[config.mk]
export PLATFORM = ihp-sg13g2
export DESIGN_NAME = cpu_step_controller
export DESIGN_NICKNAME = d
export VERILOG_FILES = /design/src/rtl/cpu_step_controller.sv
export SDC_FILE = /design/constraint.sdc
export NUM_CORES = 1
export LEC_CHECK = 0
export ABC_AREA = 1
export BUFFER_PORTS_ARGS = -buffer_cell sg13g2_buf_2
export CELL_PAD_IN_SITES_DETAIL_PLACEMENT = 1
export CELL_PAD_IN_SITES_GLOBAL_PLACEMENT = 2
export CORE_MARGIN = 22
export CORE_UTILIZATION = 31
export DETAILED_ROUTE_END_ITERATION = 7
export PLACE_DENSITY_LB_ADDON = 0.1
export SYNTH_ARGS = -nofsm -noshare
export SYNTH_HDL_FRONTEND = slang
export SYNTH_SLANG_ARGS = --single-unit
export TNS_END_PERCENT = 30
[constraint.sdc]
create_clock -name clk -period 1.4 [get_ports clk]
set_input_delay 0.14 -clock clk [delete_from_list [all_inputs] [get_ports clk]]
set_output_delay 0.14 -clock clk [all_outputs]
set_load 0.01 [all_outputs]
[src/rtl/cpu_step_controller.sv]
// Clock-enable sequencer for the single-cycle CPU: debounced single-step, divided free-run, step counter.
// Optional feature macro: BREAKPOINT_EN (halts free-run when PC matches BreakAddr while BreakArm is set).
module cpu_step_controller #(
  parameter int unsigned DB_CYCLES = 500000,
  parameter int unsigned RUN_DIV   = 50000000,
  parameter int unsigned CNT_W     = 16
) (
  input  logic             clk,
  input  logic             reset,
  input  logic             PushButton,
  input  logic             RunMode,
  input  logic [31:0]      PC,
  input  logic [31:0]      BreakAddr,
  input  logic             BreakArm,
  output logic             stepEn,
  output logic             running,
  output logic             halted,
  output logic             btnDb,
  output logic [CNT_W-1:0] stepCount
);

  localparam int unsigned DB_W  = (DB_CYCLES > 1) ? $clog2(DB_CYCLES) : 1;
  localparam int unsigned DIV_W = (RUN_DIV > 1) ? $clog2(RUN_DIV) : 1;

  typedef enum logic [2:0] {
    IDLE,
    STEP,
    WAIT_REL,
    RUN,
    HALTED
  } stateT;

  stateT            state;
  logic             btnMeta;
  logic             btnS;
  logic             runMeta;
  logic             runS;
  logic [DB_W-1:0]  dbCnt;
  logic             btnDbQ;
  logic             btnRise;
  logic [DIV_W-1:0] divCnt;
  logic             divTc;

  assign divTc = (divCnt == DIV_W'(RUN_DIV - 1));

`ifndef BREAKPOINT_EN
  logic unusedBreakInputs;
  assign unusedBreakInputs = ^{PC, BreakAddr, BreakArm};
  assign halted            = 1'b0;
`endif

  // Two-flop synchronizers for the raw board inputs
  always_ff @(posedge clk) begin
    if (!reset) begin
      btnMeta <= 1'b0;
      btnS    <= 1'b0;
      runMeta <= 1'b0;
      runS    <= 1'b0;
    end else begin
      btnMeta <= PushButton;
      btnS    <= btnMeta;
      runMeta <= RunMode;
      runS    <= runMeta;
    end
  end

  // Debounce: the level only follows btnS after DB_CYCLES consecutive disagreeing clocks
  always_ff @(posedge clk) begin
    if (!reset) begin
      dbCnt   <= '0;
      btnDb   <= 1'b0;
      btnDbQ  <= 1'b0;
      btnRise <= 1'b0;
    end else begin
      btnDbQ  <= btnDb;
      btnRise <= btnDb & ~btnDbQ;
      if (btnS == btnDb) begin
        dbCnt <= '0;
      end else if (dbCnt == DB_W'(DB_CYCLES - 1)) begin
        btnDb <= btnS;
        dbCnt <= '0;
      end else begin
        dbCnt <= dbCnt + DB_W'(1);
      end
    end
  end

  // Step/run sequencer; stepCount advances on the same edge that raises stepEn
  always_ff @(posedge clk) begin
    if (!reset) begin
      state     <= IDLE;
      stepEn    <= 1'b0;
      running   <= 1'b0;
      divCnt    <= '0;
      stepCount <= '0;
`ifdef BREAKPOINT_EN
      halted    <= 1'b0;
`endif
    end else begin
      stepEn <= 1'b0;
      case (state)
        IDLE: begin
          if (runS) begin
            state   <= RUN;
            running <= 1'b1;
            divCnt  <= '0;
          end else if (btnRise) begin
            state     <= STEP;
            stepEn    <= 1'b1;
            stepCount <= stepCount + CNT_W'(1);
          end
        end
        STEP: begin
          state <= WAIT_REL;
        end
        WAIT_REL: begin
          if (runS) begin
            state   <= RUN;
            running <= 1'b1;
            divCnt  <= '0;
          end else if (!btnDb) begin
            state <= IDLE;
          end
        end
        RUN: begin
          if (!runS) begin
            state   <= IDLE;
            running <= 1'b0;
            divCnt  <= '0;
          end else if (divTc) begin
            divCnt <= '0;
`ifdef BREAKPOINT_EN
            if (BreakArm && (PC == BreakAddr)) begin
              state   <= HALTED;
              running <= 1'b0;
              halted  <= 1'b1;
            end else
`endif
            begin
              stepEn    <= 1'b1;
              stepCount <= stepCount + CNT_W'(1);
            end
          end else begin
            divCnt <= divCnt + DIV_W'(1);
          end
        end
`ifdef BREAKPOINT_EN
        HALTED: begin
          if (!runS) begin
            state  <= IDLE;
            halted <= 1'b0;
          end
        end
`endif
        default: begin
          state <= IDLE;
        end
      endcase
    end
  end

endmodule

* Word level (Yosys, flattened, before mapping)
Cells that the tools add are included.
** Cells by class
- Multiplexer cells :: 23
- Reduce and logical (&&, ||, !) cells :: 10
- Add/sub/neg operators :: 3
- Equal/unequal tests :: 14
- Bitwise logic cells :: 4
** Operator list (number)
- 26-bit 2-to-1 mux :: 3
- 16-bit 2-to-1 mux :: 4
- 26-bit case mux with 2 select lines :: 1
- 16-bit case mux with 2 select lines :: 1
- 26-bit by 1-bit adder with 26-bit output (second input constant) :: 1
- 26-bit equality test (second input constant) :: 1
- 19-bit by 1-bit adder with 19-bit output (second input constant) :: 1
- 19-bit equality test (second input constant) :: 1
- 16-bit by 1-bit adder with 16-bit output (second input constant) :: 1
- 3-bit 2-to-1 mux :: 5
- 3-bit case mux with 4 select lines :: 1
- 2-bit inequality test (second input constant) :: 5
- 3-bit by 2-bit equality test with 1-bit output (second input constant) :: 2
- 1-bit 2-to-1 mux :: 6
- 3-bit inequality test (second input constant) :: 2
- 3-bit AND reduction :: 2
- 5-bit AND reduction :: 1
- 1-bit case mux with 2 select lines :: 2
- 2-bit AND reduction :: 2
- 2-bit nonzero test :: 2
- 3-bit by 1-bit equality test with 1-bit output (second input constant) :: 1
- 3-bit zero test :: 1
- 1-bit inverter :: 3
- 3-bit OR reduction :: 1
- other kinds (4) :: 4
** Storage, ports and cells
- Output and inout bits :: 20
- Input bits :: 69
- Register bits after elaboration :: 73

* Longest topological paths before layout
Gate-level depths: netlist (run 1).
- Depth in word-level cells :: 4
- Depth in mapped cells :: 12

* Least setup slack after synthesis (run 1)
Ideal clock, no wire load.
- Path kind :: register -> register
- Start :: register dbCnt[0]
- End :: register dbCnt[18]
- Data arrival time :: 1343 ps
- Period minus slack after synthesis :: 1462 ps
- Stages on the path, launching flop included :: 10
- Setup slack :: -62 ps
- Setup time :: 119 ps
- Data required time :: 1281 ps
- Path through :: dfrbpq_1 > nand3_1 > nor3_2 > nand4_1 > nor3_2 > nand4_1 > nor3_2 > nand3_1 > nand2_1 > nor2b_2
** Between the ends
- Longest elaborated chain between the ends :: 2
** Ends and longest elaborated chain
- from (decl) :: line 38 : logic [DB_W-1:0] dbCnt;
- from (signal assigned) :: line 83 : dbCnt <= dbCnt + DB_W'(1);
- branches (longest 2 deep; another with 19-bit by 1-bit adder with 19-bit output)
Parallel ways; which one is timed is not known.
A chain may end at the register's enable or synchronous reset.

* Worst setup path after layout (run 1)
- Start :: register divCnt[2]
- End :: register stepCount[8]
** Between the ends
- Longest elaborated chain between the ends :: 3
** Ends and longest elaborated chain
- from (decl) :: line 41 : logic [DIV_W-1:0] divCnt;
- from (signal assigned) :: line 144 : divCnt <= divCnt + DIV_W'(1);
- 26-bit equality test :: line 44 : assign divTc = (divCnt == DIV_W'(RUN_DIV - 1));
- 2-bit inequality test (no source line)
- 5-bit AND reduction (no source line)
- to (signal assigned) :: line 110 : stepCount <= stepCount + CNT_W'(1);
- to (signal assigned) :: line 141 : stepCount <= stepCount + CNT_W'(1);
- to (decl) :: line 19 : output logic [CNT_W-1:0] stepCount
No other way between the ends.

==> results.py, run 1 <==
metrics = {
    "run_status": {
        "status": "finished, violations left",
        "violations": "max-fanout violations, negative setup slack",
    },
    "finish": {
        "stdcell_area_um2": 8870,
        "layout-drive-gt1-share_pct": 16.6,
        "layout.cells.non_filler": 640,
        "finalCoreUtilization_pct": 44.5,
        "diodes": 0,
        "fin_nets": 703,
        "syn_to_final_growth_pct": 40.3,
    },
    "clocking": {
        "clk_pin_slew_ns": 0.03,
        "cts_tree": "built",
        "cts_root_buffer": "buf_8",
        "cts-htree-levels": 4,
        "clk_latency_ns": 0.30,
        "clock_sinks": 72,
        "numCtsBuffers": 17,
        "cts_buffer_depth": 2,
    },
    "timing": {
        "setup_ws_ns": -0.117,
        "max_freq_ghz": 0.659,
        "slew-limit-headroom_pct": 91.3,
        "tightest_slew_ns": 0.219,
        "setup_viol": 23,
        "post-route-period-util_pct": 108,
        "hold_viol_final": 0,
        "hold_slack_ns": 0.143,
        "slew_violations": 0,
        "rsz0062_at_grt": "true",
        "post-route-min-period_ns": 1.52,
        "finalClockSkew_ns": 0.0147,
        "fanout_violations": 1,
    },
    "worst_setup_path": {
        "arrival_ns": 1.69,
        "setup.worst_path.class": "reg2reg",
        "startpoint_type": "flip-flop",
        "critPathCaptureType": "flip-flop",
        "crit_required_ns": 1.58,
        "worstPathMaxFanout": 4,
    },
    "synthesis": {
        "post_synth_main_area_contributors": "dfrbpq_1 (56%), nor2_1 (8.2%), nor3_1 (6.6%)",
        "synth_ff_type": "dfrbpq_1",
        "synth_comb_area_leader": "simple AND/OR/NAND/NOR gates",
        "synth_top_area_share_pct": 55.8,
        "netlist_area_um2": 6320,
        "synth_xor_xnor_area_share_pct": 0.689,
        "ys_seq_area_share_pct": 55.8,
        "synthTopCellsByCount": "dfrbpq_1 (72), nor2_1 (71), inv_1 (70), nor3_1 (46), nand2_1 (45)",
        "post_synth_num_cell_types": 25,
        "syn_area_per_cell_um2": 15.2,
        "synth-seq-cells": 72,
        "yosys_warnings": 1,
        "yosys.cell_count.top_type": "dfrbpq_1",
        "synth_mux_area_share_pct": 0,
        "synth_cells": 417,
        "yosys.area.top_type": "dfrbpq_1",
        "synth_simple_gate_area_share_pct": 31.1,
        "synth_compound_area_share_pct": 5.34,
    },
    "drt": {
        "drt-initial-drc-count": 86,
        "via_per_inst": 4.86,
        "drc": 0,
        "ant_nets": 0,
        "vias": 3111,
        "routed-wl-metal3_um": 5040,
        "wl_metal4_um": 34,
        "firstDrtPassIters": 4,
        "routed_wl_um": 12000,
        "routedLengthmetal2_um": 6930,
        "wl_per_cell_um": 18.8,
    },
    "global_route": {
        "grt_max_degree": 17,
        "grt_antenna_before_repair": 0,
        "grt_pass1_wl_um": 20000,
        "gr-total-overflow": 0,
        "grtUsageTotal_pct": 5.00,
        "grt_pass1_vias": 3451,
    },
    "power_and_ir_drop": {
        "irDropWorstVdd_v": 0.0235,
        "p_leak_uw": 0.671,
        "design_power_total_uw": 5500,
        "p_per_area_nw_per_um2": 620,
    },
    "placement": {
        "dp.cells": 599,
        "dp_hpwl_um": 9090,
        "post_dp_cell_area_um2": 7710,
        "numPortBuffers": 22,
        "gp_congestion": 0.458,
    },
    "floorplanning": {
        "die_x_um": 187,
        "dieArea_um2": 34900,
        "ios": 89,
        "core_um2": 19900,
        "chipHeight_um": 187,
        "rows": 37,
        "nWellTaps": 0,
        "start_util_pct": 31.7,
    },
    "worst_hold_path": {
        "min-delay-path-class": "in2reg",
    },
    "run": {
        "cap_viol_max_count": 0,
    },
}
==> cells by family after synthesis <==
group / after synthesis
and+or+nand+nor: 227
other: 2
DFF: 72
buffers and inverters: 77
AOI/OAI and AO/OA: 36
xor gates and xnor gates: 3
==> final cells by class <==
class / instances / area [um^2]
multi-input cells: 266 / 2510
tie cells: 73 / 530
clock buffers: 17 / 749
flip-flops and latches: 72 / 3530
inverters: 71 / 412
fillers: 1433 / 11100
clock inverters: 8 / 43.5
repair buffers: 133 / 1090
==> worst max-delay path, cell delays in order, from the launching register on <==
cell and delay (ns):
dfrbpq_2 0.18, nand3_1 0.12, nor2b_2 0.08, nand4_1 0.13
buf_1 0.11, nor3_2 0.13, nand3_1 0.12, nand2_2 0.08
nand3_1 0.13, nor2_2 0.10, buf_2 0.11, and2_1 0.10
nor3_2 0.04
==> stage by stage <==
stage,TNS [ns],setup slack (ns)
2_1_floorplan,-0.173,-0.0621
3_3_place_gp,-1.05,-0.0954
3_5_place_dp,-2.11,-0.156
4_1_cts,-1.50,-0.108
5_1_grt,-5.70,-0.247
6_report,-1.39,-0.117
==> state kept, by name (all words and copies together) (netlist names) <==
| signal | count |
|---|---|
| btnMeta | 1 |
| stepEn | 1 |
| running | 1 |
| dbCnt | 19 |
| btnS | 1 |
| stepCount | 16 |
| runS | 1 |
| divCnt | 26 |
| runMeta | 1 |
| state | 2 |
| btnDbQ | 1 |
| btnDb | 1 |
| btnRise | 1 |
==> layer usage <==
layer | vias up | share of wire, % | global-route usage [%]
Metal1 | 1777 | - | -
Metal2 | 1328 | 58 | 12.9
Metal3 | 6 | 42 | 7.73
Metal4 | 0 | 0.28 | 0
Metal5 | - | 0 | 0
==> layout by cell type (no fill, tap or decap) <==
| master | n |
|---|---|
| buf_1 | 98 |
| tiehi | 72 |
| inv_1 | 71 |
| dfrbpq_1 | 68 |
| nor2_1 | 62 |
| nand2_1 | 39 |
| nor3_1 | 36 |
| buf_2 | 29 |
| a21oi_1 | 18 |
| nor3_2 | 16 |
| buf_16 | 16 |
| o21ai_1 | 15 |
| nand4_1 | 12 |
| nand3_1 | 12 |
| nor2_2 | 12 |
| nand2_2 | 9 |
| nor2b_1 | 8 |
| inv_2 | 7 |
| nor4_1 | 7 |
| and2_1 | 4 |
| nand3b_1 | 4 |
| buf_8 | 4 |
| dfrbpq_2 | 4 |
| nor2b_2 | 3 |
| xnor2_1 | 2 |
| nor4_2 | 2 |
| a221oi_1 | 2 |
| dlygate4sd3_1 | 2 |
| nand2b_2 | 1 |
| a21oi_2 | 1 |
| inv_8 | 1 |
| xor2_1 | 1 |
| tielo | 1 |
| buf_4 | 1 |
==> repair_timing <==
item | in CTS | in global routing
setup endpoints to repair | 29 | 50
pin swaps | 6 | 14
setup buffers | 7 | 10
hold buffers | 2 | 0
gates resized for setup | 17 | 33
hold endpoints to repair | 2 | 0
==> report_power, final <==
| group | switching [uW] | internal (uW) | total [uW] |
|---|---|---|---|
| Clock | 734 | 1720 | 2460 |
| Combinational | 144 | 67.3 | 212 |
| Sequential | 12.0 | 2810 | 2820 |
==> final timing paths <==
kind                          startpoint                        end  slack (ns)  cells after the start
setup / recovery  divCnt[2]$_SDFFE_PN0P_  stepCount[8]$_SDFFE_PN0P_       -0.12                     12
hold / removal                     reset    divCnt[25]$_SDFFE_PN0P_        0.14                      3
setup reg to reg  divCnt[2]$_SDFFE_PN0P_  stepCount[8]$_SDFFE_PN0P_       -0.12                     12
hold reg to reg        btnDbQ$_SDFF_PN0_         btnRise$_SDFF_PN0_        0.23                      1
(Power assumes the default switching activity.)
==> inputs of run 2 (changes only) <==
--- a/config.mk
+++ b/config.mk
@@ -6,12 +6,12 @@
 export NUM_CORES = 1
 export LEC_CHECK = 0
 export ABC_AREA = 1
-export BUFFER_PORTS_ARGS = -buffer_cell sg13g2_buf_2
 export CELL_PAD_IN_SITES_DETAIL_PLACEMENT = 1
 export CELL_PAD_IN_SITES_GLOBAL_PLACEMENT = 2
 export CORE_MARGIN = 22
-export CORE_UTILIZATION = 31
+export CORE_UTILIZATION = 35
 export DETAILED_ROUTE_END_ITERATION = 7
+export DONT_BUFFER_PORTS = 1
 export PLACE_DENSITY_LB_ADDON = 0.1
 export SYNTH_ARGS = -nofsm -noshare
 export SYNTH_HDL_FRONTEND = slang
==> results.py, run 2 (synthesized netlist as in run 1, its figures left out) <==
metrics = {
    "run_status": {
        "status": "finished, violations left",
        "violations": "max-fanout violations, negative setup slack",
    },
    "finish": {
        "largest_reg_flops": 26,
        "nFillCells": 1308,
        "layout-drive-gt1-share_pct": 16.2,
        "fin_nets": 687,
        "layout_common_cells": "buf_1 (96), tiehi (72), inv_1 (70), dfrbpq_1 (70), nor2_1 (56)",
        "final-seq-area_um2": 3530,
        "layout.cells.non_filler": 624,
        "finalCoreUtilization_pct": 47.7,
        "regMostFlops": "divCnt",
        "syn_to_final_growth_pct": 33.6,
        "diodes": 0,
        "final_common_cell": "buf_1",
        "multi_input_area_um2": 2560,
        "reg_top3": "divCnt: 26 flops, dbCnt: 19 flops, stepCount: 16 flops",
    },
    "drt": {
        "vias": 3051,
        "wl_per_cell_um": 19.3,
        "drt-initial-drc-count": 68,
        "firstDrtPassIters": 4,
        "ant_nets": 0,
        "via_per_inst": 4.89,
        "routed_wl_um": 12100,
        "drc": 0,
    },
    "worst_setup_path": {
        "rr_worst_depth": 13,
        "r2r_setup_slack_ns": -0.16,
        "cpMaxStageDelayCell": "dfrbpq_1",
        "arrival_ns": 1.79,
        "startpoint_type": "flip-flop",
        "setup.worst_path.class": "reg2reg",
        "cpPeakStageDelay_ns": 0.19,
        "crit_chain": "nand3_1, nor2b_2, nand4_1, buf_2, nor2_2, nand2_2, nor2_2, nand3b_1, nor3_2, buf_2, nand4_1, nand2_1, nor2b_1",
        "crit_required_ns": 1.63,
        "worstPathMaxFanout": 4,
        "regToRegEndpoint": "divCnt[23]$_SDFFE_PN0P_",
        "critPathCaptureType": "flip-flop",
        "crit-reg2reg-launch": "divCnt[2]$_SDFFE_PN0P_",
    },
    "timing": {
        "max_freq_ghz": 0.640,
        "setup_ws_ns": -0.161,
        "hold_viol_final": 0,
        "tightest_slew_ns": 0.236,
        "finalClockSkew_ns": 0.00897,
        "post-route-period-util_pct": 112,
        "fin_tns_setup_ns": -2.01,
        "fanout_violations": 1,
        "rsz0062_at_grt": "true",
        "slew-limit-headroom_pct": 90.6,
        "setup_viol": 27,
        "post-route-min-period_ns": 1.56,
        "slew_violations": 0,
    },
    "power_and_ir_drop": {
        "p_leak_uw": 0.545,
        "switching_power_uw": 747,
        "p_per_area_nw_per_um2": 532,
        "power.internal_uw": 3740,
        "clkPwrFrac_pct": 32.8,
        "seq_power_share_pct": 62.7,
        "switching_share_pct": 16.6,
        "p_comb_share_pct": 4.4,
        "irDropWorstVdd_v": 0.00448,
    },
    "clocking": {
        "cts_tree": "built",
        "cts_buffer_depth": 2,
        "cts_root_buffer": "buf_4",
        "clock_sinks": 72,
        "clk_latency_ns": 0.34,
        "cts-htree-levels": 4,
        "numCtsBuffers": 17,
        "clk_pin_slew_ns": 0.04,
    },
    "global_route": {
        "grt_pass1_wl_um": 19800,
        "gr-total-overflow": 0,
        "grt_antenna_before_repair": 0,
        "grtUsageTotal_pct": 5.45,
        "grt_pass1_vias": 3367,
        "grt_max_degree": 17,
    },
    "worst_hold_path": {
        "hold_path.startpoint": "reset",
        "hold_path_end": "divCnt[25]$_SDFFE_PN0P_",
        "min-delay-path-class": "in2reg",
        "holdPathStages": 2,
    },
    "placement": {
        "gp_congestion": 0.464,
        "numPortBuffers": 0,
        "pre_cts_ws_ns": -0.171,
        "dp.cells": 573,
        "dp_hpwl_um": 8980,
    },
    "floorplanning": {
        "dieArea_um2": 31800,
        "die_x_um": 178,
        "rows": 35,
        "core_um2": 17700,
        "chipHeight_um": 178,
        "ios": 89,
        "start_util_pct": 35.7,
        "nWellTaps": 0,
    },
    "run": {
        "cap_viol_max_count": 0,
    },
}
-- run 2: how the worst max path moves through the flow --
stage                                start                 endpoint  cells past startpoint
floorplan              dbCnt[0]$_SDFF_PP0_     dbCnt[18]$_SDFF_PP0_                      9
global placement       dbCnt[2]$_SDFF_PP0_     dbCnt[18]$_SDFF_PP0_                      9
detailed placement  divCnt[1]$_SDFFE_PN0P_  divCnt[23]$_SDFFE_PN0P_                     13
CTS                 divCnt[2]$_SDFFE_PN0P_  divCnt[23]$_SDFFE_PN0P_                     13
global route        divCnt[1]$_SDFFE_PN0P_  divCnt[23]$_SDFFE_PN0P_                     13
finish              divCnt[2]$_SDFFE_PN0P_  divCnt[23]$_SDFFE_PN0P_                     13
-- run 2: layout make-up --
class / count / share of cell area (%)
Clock buffer: 17 / 4.64
Clock inverter: 8 / 0.516
Inverter: 71 / 4.81
Multi-Input combinational cell: 266 / 30.3
Sequential cell: 72 / 41.8
Tie cell: 73 / 6.27
Timing Repair Buffer: 117 / 11.6
-- run 2: power by group through the flow --
stage | Sequential, uW | Clock, uW | Combinational [uW]
2_1_floorplan | 2850 | 0 | 109
3_3_place_gp | 2850 | 0 | 177
3_5_place_dp | 2850 | 0 | 178
4_1_cts | 2820 | 1520 | 197
5_1_grt | 2820 | 1590 | 235
6_report | 2820 | 1470 | 200
-- run 2: per-stage QoR --
| step | cell area (um^2) | hold WS, ns | total power [uW] |
|---|---|---|---|
| 2_1_floorplan | 6840 | 0.219 | 2960 |
| 3_3_place_gp | 7460 | 0.224 | 3020 |
| 3_5_place_dp | 7460 | 0.228 | 3020 |
| 4_1_cts | 8180 | 0.0389 | 4530 |
| 5_1_grt | 8440 | 0.0609 | 4650 |
| 6_report | 8440 | 0.0369 | 4490 |
-- run 2: critical path, delay by kind of cell (launching register included) --
family / cells / cell delay, ns
AND/OR/NAND/NOR: 11 / 1.03
flip-flops: 1 / 0.19
buffers and inverters: 2 / 0.26
-- run 2: timing repair --
| action | CTS | global route |
|---|---|---|
| pin swaps | 8 | 12 |
| setup buffers | 13 | 11 |
| endpoints found under the setup margin | 33 | 48 |
| resized for setup | 31 | 44 |
| hold endpoints to repair | 15 | 0 |
| hold buffers | 5 | 0 |
-- run 2: per-layer routing --
layer	share of wire (%)	track usage, %	routed length, um	vias to the layer above
Metal1	-	-	-	1742
Metal5	0.050	0	6	-
Metal3	40	7.77	4770	25
Metal2	59	14.7	7170	1282
Metal4	1.0	0.145	123	2
==> inputs of run 3 (changes only) <==
--- a/config.mk
+++ b/config.mk
@@ -12,7 +12,7 @@
 export CORE_UTILIZATION = 35
 export DETAILED_ROUTE_END_ITERATION = 7
 export DONT_BUFFER_PORTS = 1
-export PLACE_DENSITY_LB_ADDON = 0.1
+export PLACE_DENSITY = 0.73
 export SYNTH_ARGS = -nofsm -noshare
 export SYNTH_HDL_FRONTEND = slang
 export SYNTH_SLANG_ARGS = --single-unit
==> results.py, run 3 (synthesized netlist as in run 1, its figures left out) <==
metrics = {
    "finish": {
        "reg_top3": "divCnt: 26 flops, dbCnt: 19 flops, stepCount: 16 flops",
        "syn_to_final_growth_pct": 30.8,
        "fin_nets": 676,
        "largest_reg_flops": 26,
        "final_common_cell": "buf_1",
        "layout_common_cells": "buf_1 (88), inv_1 (73), tiehi (72)",
        "layout-drive-gt1-share_pct": 13.2,
        "nFillCells": 1282,
        "regMostFlops": "divCnt",
        "diodes": 0,
    },
    "power_and_ir_drop": {
        "p_per_area_nw_per_um2": 543,
        "irDropWorstVdd_v": 0.00519,
        "p_leak_uw": 0.560,
    },
    "drt": {
        "vias": 3034,
        "drc": 0,
        "ant_nets": 0,
        "routed_wl_um": 11600,
        "via_per_inst": 4.95,
        "wl_per_cell_um": 19.0,
        "drt-initial-drc-count": 114,
        "firstDrtPassIters": 4,
    },
    "worst_setup_path": {
        "critPathCaptureType": "flip-flop",
        "critPathTopFamily": "simple AND/OR/NAND/NOR gates",
        "setup.worst_path.class": "reg2reg",
        "arrival_ns": 1.73,
        "cpPeakStageDelay_ns": 0.19,
        "worstPathMaxFanout": 4,
        "crit_chain": "nand3_1, nor2b_2, nand4_1, buf_1, nor3_2, nand3_1, nand2_2, nand3_1, nor2_2, nand2b_1, buf_1, nand2_2, nor2_2",
        "crit_top_cell": "nand3_1",
        "startpoint_type": "flip-flop",
        "crit_required_ns": 1.62,
        "crit_buf_inv": 2,
        "cpMaxStageDelayCell": "dfrbpq_2",
    },
    "placement": {
        "pre_cts_ws_ns": -0.176,
        "gp_congestion": 0.473,
        "numPortBuffers": 0,
        "dp_hpwl_um": 8770,
    },
    "clocking": {
        "cts-htree-levels": 4,
        "cts_root_buffer": "buf_4",
        "clk_pin_slew_ns": 0.03,
        "clock_sinks": 72,
        "clk_latency_ns": 0.33,
        "cts_tree": "built",
        "numCtsBuffers": 17,
        "cts_buffer_depth": 2,
    },
    "global_route": {
        "grt_antenna_before_repair": 0,
        "grt_pass1_wl_um": 19000,
        "grtUsageTotal_pct": 5.26,
        "grt_max_degree": 17,
        "grt_pass1_vias": 3240,
        "gr-total-overflow": 0,
    },
    "run": {
        "cap_viol_max_count": 0,
    },
    "timing": {
        "finalClockSkew_ns": 0.00409,
        "post-route-min-period_ns": 1.51,
        "tightest_slew_ns": 0.244,
        "fin_tns_setup_ns": -0.948,
        "fanout_violations": 1,
        "max_freq_ghz": 0.664,
        "slew_violations": 0,
        "rsz0062_at_grt": "true",
        "post-route-period-util_pct": 108,
        "slew-limit-headroom_pct": 90.3,
        "setup_viol": 23,
        "setup_ws_ns": -0.106,
        "hold_viol_final": 0,
    },
    "run_status": {
        "violations": "max-fanout violations, negative setup slack",
        "status": "finished, violations left",
    },
    "floorplanning": {
        "start_util_pct": 35.7,
        "nWellTaps": 0,
        "die_x_um": 178,
        "chipHeight_um": 178,
        "ios": 89,
        "core_um2": 17700,
        "rows": 35,
        "dieArea_um2": 31800,
    },
    "worst_hold_path": {
        "min-delay-path-class": "in2reg",
    },
}
## run 3: cell types whose count changed in the layout (fill, tap and decap cells not counted), moves of 4 or more
cell,previous run,this run
a21oi_1,15,19
a21oi_2,4,0
buf_1,96,88
inv_2,8,4
nor3_1,34,38
nor3_2,18,14
## run 3: path summary, 6_finish.rpt
| kind | from | to | slack [ns] | depth (start not counted) |
|---|---|---|---|---|
| hold / removal | reset | divCnt[17]$_SDFFE_PN0P_ | 0.07 | 4 |
| setup reg to reg | divCnt[1]$_SDFFE_PN0P_ | stepCount[9]$_SDFFE_PN0P_ | -0.11 | 13 |
| hold reg to reg | btnDbQ$_SDFF_PN0_ | btnRise$_SDFF_PN0_ | 0.23 | 1 |
| setup / recovery | divCnt[1]$_SDFFE_PN0P_ | stepCount[9]$_SDFFE_PN0P_ | -0.11 | 13 |
## run 3: worst reg2reg max path: cells and delay by family, from the launching register on
family	cells	stage delay (ns)
buffers and inverters	2	0.20
DFF	1	0.19
and+or+nand+nor	11	0.99
## run 3: metal layers
| layer | vias to the layer above | global-route usage (%) | routed length, um |
|---|---|---|---|
| Metal2 | 1292 | 13.8 | 6690 |
| Metal1 | 1726 | - | - |
| Metal3 | 16 | 7.97 | 4840 |
| Metal4 | 0 | 0 | 113 |
| Metal5 | - | 0 | 0 |
## run 3: stage by stage
step	power [uW]	utilization, %	area [um^2]	hold WS, ns	instances
4_1_cts	4530	46.0	8140	0.107	610
3_3_place_gp	3030	42.0	7440	0.224	569
3_5_place_dp	3030	42.0	7440	0.227	569
2_1_floorplan	2960	-	6840	0.219	488
6_report	4490	46.7	8270	0.0722	613
5_1_grt	4650	46.7	8270	0.0813	613
## run 3: repair_timing
action                                  4_1_cts  5_1_grt
endpoints found under the setup margin       26       39
pin swaps                                    13       19
hold buffers                                  5        0
resized for setup                            23       27
setup buffers                                11        7
hold endpoints to repair                     15        0
## run 3: layout make-up
type / instances / area (um^2) / area share [%]
Clock buffer: 17 / 392 / 4.74
Clock inverter: 8 / 43.5 / 0.527
Inverter: 71 / 405 / 4.89
Multi-Input combinational cell: 266 / 2490 / 30.1
Sequential cell: 72 / 3530 / 42.7
Tie cell: 73 / 530 / 6.41
Timing Repair Buffer: 106 / 882 / 10.7
## run 3: power breakdown
part / internal, uW / switching (uW)
clock: 878 / 581
combinational: 62.6 / 149
sequential: 2810 / 10.6
